===== src/rtl/bcd_modn_counter_if.sv =====
// bcd_modn_counter_if
//   Groups the control and data signals of one BCD counter stage so that a
//   stage can be passed around as a single port.
//
//   Signals (directions seen from the counter, i.e. the slave modport):
//     en        in   count-enable, one step per rising clock edge
//     up        in   direction, 1 = increment, 0 = decrement
//     load      in   synchronous parallel-load strobe
//     load_bcd  in   packed BCD value to load, digit 0 in [3:0]
//     bcd       out  registered packed BCD count, digit 0 in [3:0]
//     co        out  combinational carry/borrow for same-cycle cascade
//     err       out  one-cycle pulse flagging a rejected load
//
//   DIGITS must match the DIGITS of the counter the interface is bound to.

interface bcd_modn_counter_if #(
  parameter int DIGITS = 2
);

  logic                  en;
  logic                  up;
  logic                  load;
  logic [4*DIGITS-1:0]   load_bcd;
  logic [4*DIGITS-1:0]   bcd;
  logic                  co;
  logic                  err;

  // Driver side: whoever steers the counter (testbench, lower cascade stage).
  modport master (
    output en,
    output up,
    output load,
    output load_bcd,
    input  bcd,
    input  co,
    input  err
  );

  // Counter side.
  modport slave (
    input  en,
    input  up,
    input  load,
    input  load_bcd,
    output bcd,
    output co,
    output err
  );

endinterface


===== src/rtl/bcd_modn_counter.sv =====
// bcd_modn_counter
//   Synchronous up/down BCD counter with any number of digits and any
//   modulus up to 10^DIGITS. Stages are chained by driving the next stage's
//   en from this stage's co, so a whole clock (seconds/minutes/hours)
//   advances on a single edge.
//
//   Ports:
//     CLK   in   sole clock, all state changes on its rising edge
//     RST   in   synchronous active-high reset (bcd = 0, err = 0)
//     bus   slave modport of bcd_modn_counter_if carrying en, up, load,
//           load_bcd, bcd, co and err
//
//   Edge priority: RST, then load, then en, then hold.

module bcd_modn_counter #(
  parameter int          DIGITS  = 2,
  parameter int unsigned MODULUS = 60
) (
  input  logic              CLK,
  input  logic              RST,
  bcd_modn_counter_if.slave bus
);

  localparam int W = 4 * DIGITS;

  // 10^n for elaboration-time range checks. Only evaluated for n <= 8 in
  // legal configurations, so 32 bits are enough.
  function automatic int unsigned pow10(input int n);
    int unsigned r;
    r = 1;
    for (int i = 0; i < n && i < 9; i++) begin
      r = r * 10;
    end
    return r;
  endfunction

  // Integer to packed BCD, used once to build the terminal count.
  function automatic logic [W-1:0] to_bcd(input int unsigned v);
    logic [W-1:0] r;
    int unsigned  x;
    r = '0;
    x = v;
    for (int i = 0; i < DIGITS; i++) begin
      r[4*i +: 4] = 4'(x % 10);
      x           = x / 10;
    end
    return r;
  endfunction

  // Illegal parameter combinations stop elaboration.
  if (DIGITS < 1 || DIGITS > 8) begin : g_bad_digits
    $error("bcd_modn_counter: DIGITS=%0d outside 1..8", DIGITS);
  end else if (MODULUS < 2 || MODULUS > pow10(DIGITS)) begin : g_bad_modulus
    $error("bcd_modn_counter: MODULUS=%0d outside 2..10^%0d", MODULUS, DIGITS);
  end

  // Terminal count MODULUS-1 in BCD. Packed BCD with valid digits orders the
  // same way as plain unsigned binary, so range checks below are simple
  // unsigned compares against this constant with no decimal conversion.
  localparam logic [W-1:0] MAX_BCD    = to_bcd(MODULUS - 1);
  localparam bit           FULL_RANGE = (MODULUS == pow10(DIGITS));

  logic [W-1:0] bcd_q, bcd_d;
  logic         err_q, err_d;

  logic [W-1:0] inc_val, dec_val;
  logic         carry, borrow;
  logic         load_digits_ok, state_digits_ok, all_nines;
  logic         load_ok, state_ok;
  logic         at_max, at_zero;

  // Per-digit ripple increment and decrement of the current count. A digit
  // only changes if every lower digit overflowed (9 -> 0) or underflowed
  // (0 -> 9); the ripple settles within one cycle.
  always_comb begin
    inc_val = bcd_q;
    dec_val = bcd_q;
    carry   = 1'b1;
    borrow  = 1'b1;
    for (int d = 0; d < DIGITS; d++) begin
      if (carry) begin
        inc_val[4*d +: 4] = (bcd_q[4*d +: 4] == 4'd9) ? 4'd0 : bcd_q[4*d +: 4] + 4'd1;
      end
      if (borrow) begin
        dec_val[4*d +: 4] = (bcd_q[4*d +: 4] == 4'd0) ? 4'd9 : bcd_q[4*d +: 4] - 4'd1;
      end
      carry  = carry  & (bcd_q[4*d +: 4] == 4'd9);
      borrow = borrow & (bcd_q[4*d +: 4] == 4'd0);
    end
  end

  // Digit-level sanity of the load value and of the current state, plus the
  // all-nines detector used when the modulus spans the full digit range.
  always_comb begin
    load_digits_ok  = 1'b1;
    state_digits_ok = 1'b1;
    all_nines       = 1'b1;
    for (int d = 0; d < DIGITS; d++) begin
      if (bus.load_bcd[4*d +: 4] > 4'd9) begin
        load_digits_ok = 1'b0;
      end
      if (bcd_q[4*d +: 4] > 4'd9) begin
        state_digits_ok = 1'b0;
      end
      if (bcd_q[4*d +: 4] != 4'd9) begin
        all_nines = 1'b0;
      end
    end
  end

  // Wrap detection. For a full-range modulus the terminal count is all 9s,
  // so the digit detector replaces the constant compare. Both at_max and
  // at_zero imply an in-range state, which keeps co low on a corrupt value.
  always_comb begin
    load_ok  = load_digits_ok  && (bus.load_bcd <= MAX_BCD);
    state_ok = state_digits_ok && (bcd_q <= MAX_BCD);
    at_max   = FULL_RANGE ? all_nines : (bcd_q == MAX_BCD);
    at_zero  = (bcd_q == '0);
  end

  // Next-state selection below reset: load beats count, count beats hold.
  // A corrupt (out-of-range) count is cleared on the next enabled edge.
  always_comb begin
    bcd_d = bcd_q;
    err_d = 1'b0;
    if (bus.load) begin
      if (load_ok) begin
        bcd_d = bus.load_bcd;
      end else begin
        err_d = 1'b1;
      end
    end else if (bus.en) begin
      if (!state_ok) begin
        bcd_d = '0;
      end else if (bus.up) begin
        bcd_d = at_max ? '0 : inc_val;
      end else begin
        bcd_d = at_zero ? MAX_BCD : dec_val;
      end
    end
  end

  // State registers with synchronous reset.
  always_ff @(posedge CLK) begin
    if (RST) begin
      bcd_q <= '0;
      err_q <= 1'b0;
    end else begin
      bcd_q <= bcd_d;
      err_q <= err_d;
    end
  end

  // co is deliberately unregistered so a chained stage steps on the same
  // edge as the one that wraps this stage.
  assign bus.co  = bus.en & ~bus.load & ~RST & (bus.up ? at_max : at_zero);
  assign bus.bcd = bcd_q;
  assign bus.err = err_q;

endmodule


===== src/flat_wrapper.sv =====
// flat-port wrapper written by rule: the top's interface ports become plain ports
module bcd_modn_counter_flat 
#(
  parameter int          DIGITS  = 2,
  parameter int unsigned MODULUS = 60
)
  (CLK, RST, bus_en, bus_up, bus_load, bus_load_bcd, bus_bcd, bus_co, bus_err);
  bcd_modn_counter_if #(.DIGITS(DIGITS)) bus_i ();
  input  logic CLK;
  input  logic RST;
  input wire logic [$bits(bus_i.en)-1:0] bus_en;
  input wire logic [$bits(bus_i.up)-1:0] bus_up;
  input wire logic [$bits(bus_i.load)-1:0] bus_load;
  input wire logic [$bits(bus_i.load_bcd)-1:0] bus_load_bcd;
  output wire logic [$bits(bus_i.bcd)-1:0] bus_bcd;
  output wire logic [$bits(bus_i.co)-1:0] bus_co;
  output wire logic [$bits(bus_i.err)-1:0] bus_err;
  assign bus_i.en = bus_en;
  assign bus_i.up = bus_up;
  assign bus_i.load = bus_load;
  assign bus_i.load_bcd = bus_load_bcd;
  assign bus_bcd = bus_i.bcd;
  assign bus_co = bus_i.co;
  assign bus_err = bus_i.err;
  bcd_modn_counter #(.DIGITS(DIGITS), .MODULUS(MODULUS)) u_core (.CLK(CLK), .RST(RST), .bus(bus_i));
endmodule

===== config.mk =====
export PLATFORM = asap7
export DESIGN_NAME = bcd_modn_counter_flat
export DESIGN_NICKNAME = d
export VERILOG_FILES = /design/src/rtl/bcd_modn_counter_if.sv /design/src/rtl/bcd_modn_counter.sv /design/src/flat_wrapper.sv
export SDC_FILE = /design/constraint.sdc
export NUM_CORES = 1
export LEC_CHECK = 0
export BUFFER_PORTS_ARGS = -buffer_cell BUFx2_ASAP7_75t_R
export CORE_MARGIN = 3
export CORE_UTILIZATION = 30
export CORNER = WC
export DETAILED_ROUTE_END_ITERATION = 7
export PLACE_DENSITY = 0.58
export SLEW_MARGIN = 15
export SYNTH_ARGS = -nofsm -noshare
export SYNTH_HDL_FRONTEND = slang
export SYNTH_SLANG_ARGS = --single-unit

===== constraint.sdc =====
# times in ps, capacitances in fF
create_clock -name CLK -period 570 [get_ports CLK]
set_clock_uncertainty 15 [all_clocks]
set_input_delay 85.5 -clock CLK [delete_from_list [all_inputs] [get_ports CLK]]
set_output_delay 85.5 -clock CLK [all_outputs]
set_load 0.5 [all_outputs]

==> results of run 1 <==
[layer usage]
layer  global-route usage (%)  routed length, µm  vias to the layer above  part of all wire, %
M1                          -                  -                      475                    -
M2                       5.97                158                      642                   42
M3                       4.94                167                       57                   44
M4                      0.971                 34                       15                  9.0
M5                      0.988                 16                        0                  4.2
M6                          0                  0                        0                    0
M7                          0                  0                        -                    0
[synthesized netlist by cell type, drive strengths merged]
cell     n
OA21     5
AO21     6
AOI22    1
AND4     6
BUF     13
AND5     1
OA211    7
OR5      1
OA31     3
AOI211   1
AO221    1
OA33     1
AND3     4
OR3      7
NAND2    4
AO32     3
AO211    3
XNOR2    3
OR2      2
OAI21    2
AND2     6
OR4      5
AOI21    3
INV     12
DFFHQN   9
NOR3     2
NOR2     5
AOI221   4
[final timing paths]
kind	start	to	cells past startpoint
max	u_core.bus.bcd[0]	bus_co	5
min	RST	u_core.bus.bcd[6]	2
max reg2reg	u_core.bus.bcd[5]	u_core.bus.bcd[7]	5
min reg2reg	u_core.bus.bcd[3]	u_core.bus.bcd[3]	1
[critical path: stages, from the launching register on]
cell and delay [ps]:
DFFHQNx1 128, AND4x2 80, AND4x1 48, AO21x1 29
AND4x1 45, BUFx2 29
[cell families (layout without fill, tap and decap cells)]
family                    after synthesis  in the layout
AOI/OAI and AO/OA                      40             40
buffers and inverters                  25             38
DFF                                     9              9
xor gates and xnor gates                3              3
and+or+nand+nor                        43             43
[layout make-up]
| cell class | count | share of cell area [%] |
|---|---|---|
| inverter | 12 | 3.56 |
| timing repair buffer | 22 | 9.54 |
| tap | 50 | 8.67 |
| clock buffer | 4 | 1.73 |
| multi-input combinational | 86 | 60.9 |
| sequential | 9 | 15.6 |
[per-stage QoR]
stage	setup slack (ps)	instance area [µm²]	instances	utilization, %	total power (W)
floorplan	163	14.9	120	-	0.0000389
global placement	124	16.5	179	34.9	0.0000403
detailed placement	120	16.5	179	34.9	0.0000405
CTS	50.7	16.8	183	35.5	0.0000511
global route	32.4	16.8	183	35.5	0.0000529
finish	50.6	16.8	183	35.5	0.0000508
[state kept, by name (all words and copies together), names as in the netlist]
| name | cells |
|---|---|
| u_core.bus.bcd | 8 |
| u_core.bus.err | 1 |
[power by group]
group / switching [W] / internal, W
registers: 0.00000331 / 0.0000164
logic: 0.00000905 / 0.0000110
clock network: 0.00000538 / 0.00000552
total: 0.0000177 / 0.0000329
==> reports/results.tsv, run 1 <==
metric	value	unit
leak pwr	182	nW
max cap viols	0	
area share of the largest cell type after synthesis	17.6	%
global-route wire length before repair	584	µm
xor/xnor share of the synthesized area	3.23	%
Pre-antenna DRT Iters	4	
Slew @ Worst Pin	135	ps
GRT overflow	0	
Via density	6.50	
most frequent cells in the layout	BUFx2, DFFHQNx1, INVx1, OR3x1, OA211x2	
Num CTS Buffers	3	
setup TNS	0	ps
root buf cell	BUFx2	
clock transition at the registers of the reported paths	30	ps
share of cells above drive strength 1	48.9	%
pin count of the biggest net entering global routing	11	
Synth area leaders	DFFHQNx1, AOI221x1, OA211x2, AO211x2, OA31x2	
flops & latches, synth	9	
Fmax achieved	1930	MHz
Post-CTS Setup Bufs	0	
DR iter-0 viols	38	
Crit Path Category	flip-flop to primary output	
Syn-to-layout area delta	12.7	%
FP Rows	25	
Post-CTS Hold Fix Bufs	0	
I/O Buffers	22	
Compound-Gate Fraction of Synth Area	37.3	%
unrepaired setup endpoints after global routing	no	
Die Span X	13.1	µm
post-DP HPWL	308	µm
syn_nets	133	
Synth warnings	1	
clock sink count	9	
I/O pin count	23	
final hold vios	0	
Power Density	3020	nW/µm²
post-cts gate resize count	0	
Clock Latency Late Sink	58	ps
detailed-route wire length	378	µm
CTS tree	built	
Hold/Removal Path Class	primary input to flip-flop	
mean post-synth cell area	0.124	µm²
Crit. End Element	primary output	
Via Count	1189	
diode count	0	
filler cell count	238	
WP data required	470	ps
Starting Density	31.5	%
most common cell after layout, fill and taps aside	BUFx2	
register-to-register setup slack	126	ps
crit path time final	519	ps
Final #Nets	147	
Adder-Cell Fraction of Synth Area	0	%
Vert. Die Dim	13.1	µm
core area	47.4	µm²
CP Data Arrival Time	419	ps
final antenna-violating net count	0	
Total GRT Usage	2.66	%
Yosys cell types	34	
cell count after synthesis	120	
Max Slew Vio Count	0	
die area	170	µm²
Bufs on Longest Clock Path	2	
H-tree lvl count	1	
area leader, netlist	DFFHQNx1	
register area share after synthesis	17.6	%
largest family of logic cells by synthesized area	compound AO/OA/AOI/OAI gates	
RePlAce Congestion	0.512	
Worst Hold Slack	39.0	ps
Mapped Area	14.9	µm²
endpoints failing setup	0	
Multi-input gate area	10.2	µm²
Tcrit/Tclk final	91.1	%
status	complete, no violations	
# DRC	0	
element type at the critical path start	flip-flop	
simple-gate share of the synthesized area	28.1	%
register area	2.62	µm²
routed length per instance	2.07	µm
vias in the first global route	1118	
Slew HR	57.7	%
CP max FO	10	
VDD IR max	534	µV
No activity file was read; power rests on OpenSTA's default activity.
==> run 2: changes to the inputs <==
--- a/config.mk
+++ b/config.mk
@@ -7,10 +7,10 @@
 export LEC_CHECK = 0
 export BUFFER_PORTS_ARGS = -buffer_cell BUFx2_ASAP7_75t_R
 export CORE_MARGIN = 3
-export CORE_UTILIZATION = 30
+export CORE_UTILIZATION = 50
 export CORNER = WC
 export DETAILED_ROUTE_END_ITERATION = 7
-export PLACE_DENSITY = 0.58
+export PLACE_DENSITY = 0.83
 export SLEW_MARGIN = 15
 export SYNTH_ARGS = -nofsm -noshare
 export SYNTH_HDL_FRONTEND = slang
==> reports/results.tsv, run 2 (synthesized netlist as in run 1, its figures left out) <==
metric	value	unit
status	complete, no violations	
post-route core utilization	59.4	%
register-to-register setup slack	127	ps
CP dominant cell by count	AND4x1	
Max Slew Vio Count	0	
FP Rows	19	
leak pwr	182	nW
crit path time final	516	ps
diode count	0	
root buf cell	BUFx2	
Tcrit/Tclk final	90.5	%
CP Buf/Inv Count	1	
Slew @ Worst Pin	135	ps
final antenna-violating net count	0	
routed length per instance	2.04	µm
Vert. Die Dim	11.5	µm
Clock Latency Late Sink	57	ps
Hold/Removal Path Class	primary input to flip-flop	
Final #Nets	147	
Starting Density	53.8	%
Crit Path Category	flip-flop to primary output	
WP data required	470	ps
Worst Hold Slack	39.7	ps
Crit. End Element	primary output	
setup TNS	0	ps
Via Count	1238	
I/O pin count	23	
post-DP HPWL	289	µm
Post-CTS Setup Bufs	0	
post-cts gate resize count	0	
die area	131	µm²
Fmax achieved	1940	MHz
core area	27.7	µm²
Total GRT Usage	3.07	%
Bufs on Longest Clock Path	2	
final hold vios	0	
global-route wire length before repair	542	µm
H-tree lvl count	1	
Via density	7.24	
clock transition at the registers of the reported paths	27	ps
Num CTS Buffers	3	
most common cell after layout, fill and taps aside	BUFx2	
unrepaired setup endpoints after global routing	no	
Syn-to-layout area delta	10.4	%
clock sink count	9	
VDD IR max	2230	µV
Die Span X	11.5	µm
CTS tree	built	
share of cells above drive strength 1	48.9	%
detailed-route wire length	349	µm
max cap viols	0	
endpoints failing setup	0	
# DRC	0	
vias in the first global route	1106	
CP max FO	10	
Critical Path Max Stage Delay	132	ps
placed cells	167	
CP top delay family	simple AND/OR/NAND/NOR gates	
element type at the critical path start	flip-flop	
Pre-antenna DRT Iters	2	
Slew HR	57.9	%
Largest register FFs	8	
Post-CTS Hold Fix Bufs	0	
DR iter-0 viols	20	
I/O Buffers	22	
worst path cell trace	AND4x2 -> AND4x1 -> AO21x1 -> AND4x1 -> BUFx2	
most frequent cells in the layout	BUFx2, DFFHQNx1, INVx1, OR3x1, OA211x2	
pin count of the biggest net entering global routing	11	
GRT overflow	0	
Power Density	3060	nW/µm²
CP max-delay cell	DFFHQNx1	
RePlAce Congestion	0.505	
CP Data Arrival Time	415	ps
Finished Layout Cells	171	
==> run 2: cell counts in the layout (fill, tap and decap cells not counted) <==
Identical to the previous run, type by type.
==> run 2: layout make-up <==
| cell class | count | area (µm²) |
|---|---|---|
| fill | 159 | 11.2 |
| multi-input combinational | 86 | 10.2 |
| sequential | 9 | 2.62 |
| timing repair buffer | 22 | 1.60 |
| tap | 38 | 1.11 |
| inverter | 12 | 0.598 |
| clock buffer | 4 | 0.292 |
==> run 2: final timing paths <==
| check | start | depth (start not counted) | end |
|---|---|---|---|
| min reg2reg | u_core.bus.bcd[3] | 1 | u_core.bus.bcd[3] |
| max | u_core.bus.bcd[2] | 5 | bus_co |
| max reg2reg | u_core.bus.bcd[5] | 5 | u_core.bus.bcd[4] |
| min | RST | 2 | u_core.bus.bcd[5] |
==> run 2: routing by layer <==
metal  wire length (µm)  vias up  GRT usage [%]
M1                    -      475              -
M2                  139      670           6.93
M3                  165       79           6.10
M4                   33       14          0.862
M5                   11        0          0.900
M6                    0        0              0
M7                    0        -              0
==> run 2: per-stage QoR <==
stage          power [W]  worst slack [ps]  cell area (µm²)
6_report       0.0000503              54.2             16.5
5_1_grt        0.0000519              40.9             16.5
4_1_cts        0.0000503              54.7             16.5
3_5_place_dp   0.0000403               122             16.2
3_3_place_gp   0.0000400               126             16.2
2_1_floorplan  0.0000389               163             14.9
==> run 2: where the power goes <==
group | switching (W) | internal [W]
logic | 0.00000910 | 0.0000110
registers | 0.00000327 | 0.0000164
clock network | 0.00000485 | 0.00000550
total | 0.0000172 | 0.0000329
==> run 2: worst reg2reg max path, stage delays in order (launching register included) <==
cell and delay, ps:
DFFHQNx1 132, AOI21x1 46, OR3x1 74, OR3x1 70, OAI21x1 42, OA21x2 47
==> run 3: changes to the inputs <==
--- a/config.mk
+++ b/config.mk
@@ -6,6 +6,7 @@
 export NUM_CORES = 1
 export LEC_CHECK = 0
 export BUFFER_PORTS_ARGS = -buffer_cell BUFx2_ASAP7_75t_R
+export CORE_ASPECT_RATIO = 0.9
 export CORE_MARGIN = 3
 export CORE_UTILIZATION = 50
 export CORNER = WC
==> reports/results.tsv, run 3 (synthesized netlist as in run 1, its figures left out) <==
metric	value	unit
status	complete, no violations	
I/O pin count	23	
Num CTS Buffers	3	
max cap viols	0	
placed inst area	16.1	µm²
most frequent cells in the layout	BUFx2, DFFHQNx1, INVx1, OR3x1, OA211x2	
vias in the first global route	1116	
Vert. Die Dim	11.2	µm
Pre-antenna DRT Iters	3	
Die Span X	11.8	µm
CP Data Arrival Time	420	ps
I/O Buffers	22	
Most Crowded Layer GR	M2	
CTS tree	built	
post-cts gate resize count	0	
core area	27.8	µm²
RePlAce Congestion	0.479	
filler cell count	170	
Post-CTS Hold Fix Bufs	0	
diode count	0	
GRT overflow	0	
post-DP HPWL	293	µm
Slew HR	57.9	%
M3 Usage GRT	5.71	%
Bufs on Longest Clock Path	2	
root buf cell	BUFx2	
design area	16.4	µm²
clock sink count	9	
Largest register FFs	8	
Starting Density	53.6	%
Clock Latency Late Sink	59	ps
Via density	7.27	
Crit. End Element	primary output	
global-route wire length before repair	554	µm
register area	2.62	µm²
Multi-input gate area	10.2	µm²
Crit Path Category	flip-flop to primary output	
final antenna-violating net count	0	
die area	131	µm²
Syn-to-layout area delta	9.97	%
crit path time final	521	ps
Slew @ Worst Pin	135	ps
Power Density	3090	nW/µm²
routed length per instance	2.12	µm
CP max FO	10	
FP Rows	18	
pin count of the biggest net entering global routing	11	
DR iter-0 viols	26	
M4 Usage GRT	0.702	%
H-tree lvl count	1	
final hold vios	0	
Tcrit/Tclk final	91.4	%
Hold/Removal Path Class	primary input to flip-flop	
Max Slew Vio Count	0	
share of cells above drive strength 1	48.9	%
most common cell after layout, fill and taps aside	BUFx2	
Fmax achieved	1920	MHz
clock transition at the registers of the reported paths	30	ps
grt M2 use	7.98	%
Via Count	1228	
setup TNS	0	ps
VDD IR max	2090	µV
Total GRT Usage	3.23	%
WP data required	470	ps
detailed-route wire length	358	µm
unrepaired setup endpoints after global routing	no	
leak pwr	182	nW
element type at the critical path start	flip-flop	
# DRC	0	
Post-CTS Setup Bufs	0	
endpoints failing setup	0	
Final #Nets	147	
## run 3: cell counts in the layout (fill, tap and decap cells not counted)
No cell type changed its count.
## run 3: cell type report
| cell class | instances | area share (%) |
|---|---|---|
| Multi-Input combinational cell | 86 | 62.4 |
| Sequential cell | 9 | 16.0 |
| Timing Repair Buffer | 22 | 9.78 |
| Tap cell | 36 | 6.40 |
| Inverter | 12 | 3.64 |
| Clock buffer | 4 | 1.78 |
## run 3: layer usage
layer / up-vias / routed length, µm / part of all wire (%)
M5: 0 / 16 / 4.5
M4: 13 / 27 / 7.5
M3: 82 / 158 / 44
M2: 658 / 156 / 44
M7: - / 0 / 0
M6: 0 / 0 / 0
M1: 475 / - / -
## run 3: path summary, 6_finish.rpt
check	from	to	slack, ps	depth (start not counted)
min reg2reg	u_core.bus.bcd[3]	u_core.bus.bcd[3]	119	1
max	u_core.bus.bcd[0]	bus_co	49	5
min	RST	u_core.bus.bcd[3]	39	2
max reg2reg	u_core.bus.bcd[5]	u_core.bus.bcd[5]	130	5
## run 3: power by group
part | internal (W) | leakage (nW) | switching [W] | total, W
Sequential | 0.0000164 | 24.7 | 0.00000329 | 0.0000197
Clock | 0.00000551 | 3.77 | 0.00000528 | 0.0000108
Combinational | 0.0000110 | 154 | 0.00000903 | 0.0000202
## run 3: worst max-delay path, cell delays in order, from the launching register on
cell and delay, ps:
DFFHQNx1 130, AND4x2 80, AND4x1 48, AO21x1 29
AND4x1 45, BUFx2 29
## run 3: per-stage QoR
stage,hold slack [ps],cells,total power [W],setup slack (ps),util (%)
detailed placement,106,165,0.0000403,121,57.9
global placement,104,165,0.0000400,126,57.9
CTS,38.6,169,0.0000507,51.8,59.0
finish,38.6,169,0.0000507,49.2,59.0
global route,39.9,169,0.0000525,35.3,59.0
floorplan,67.0,120,0.0000389,163,-
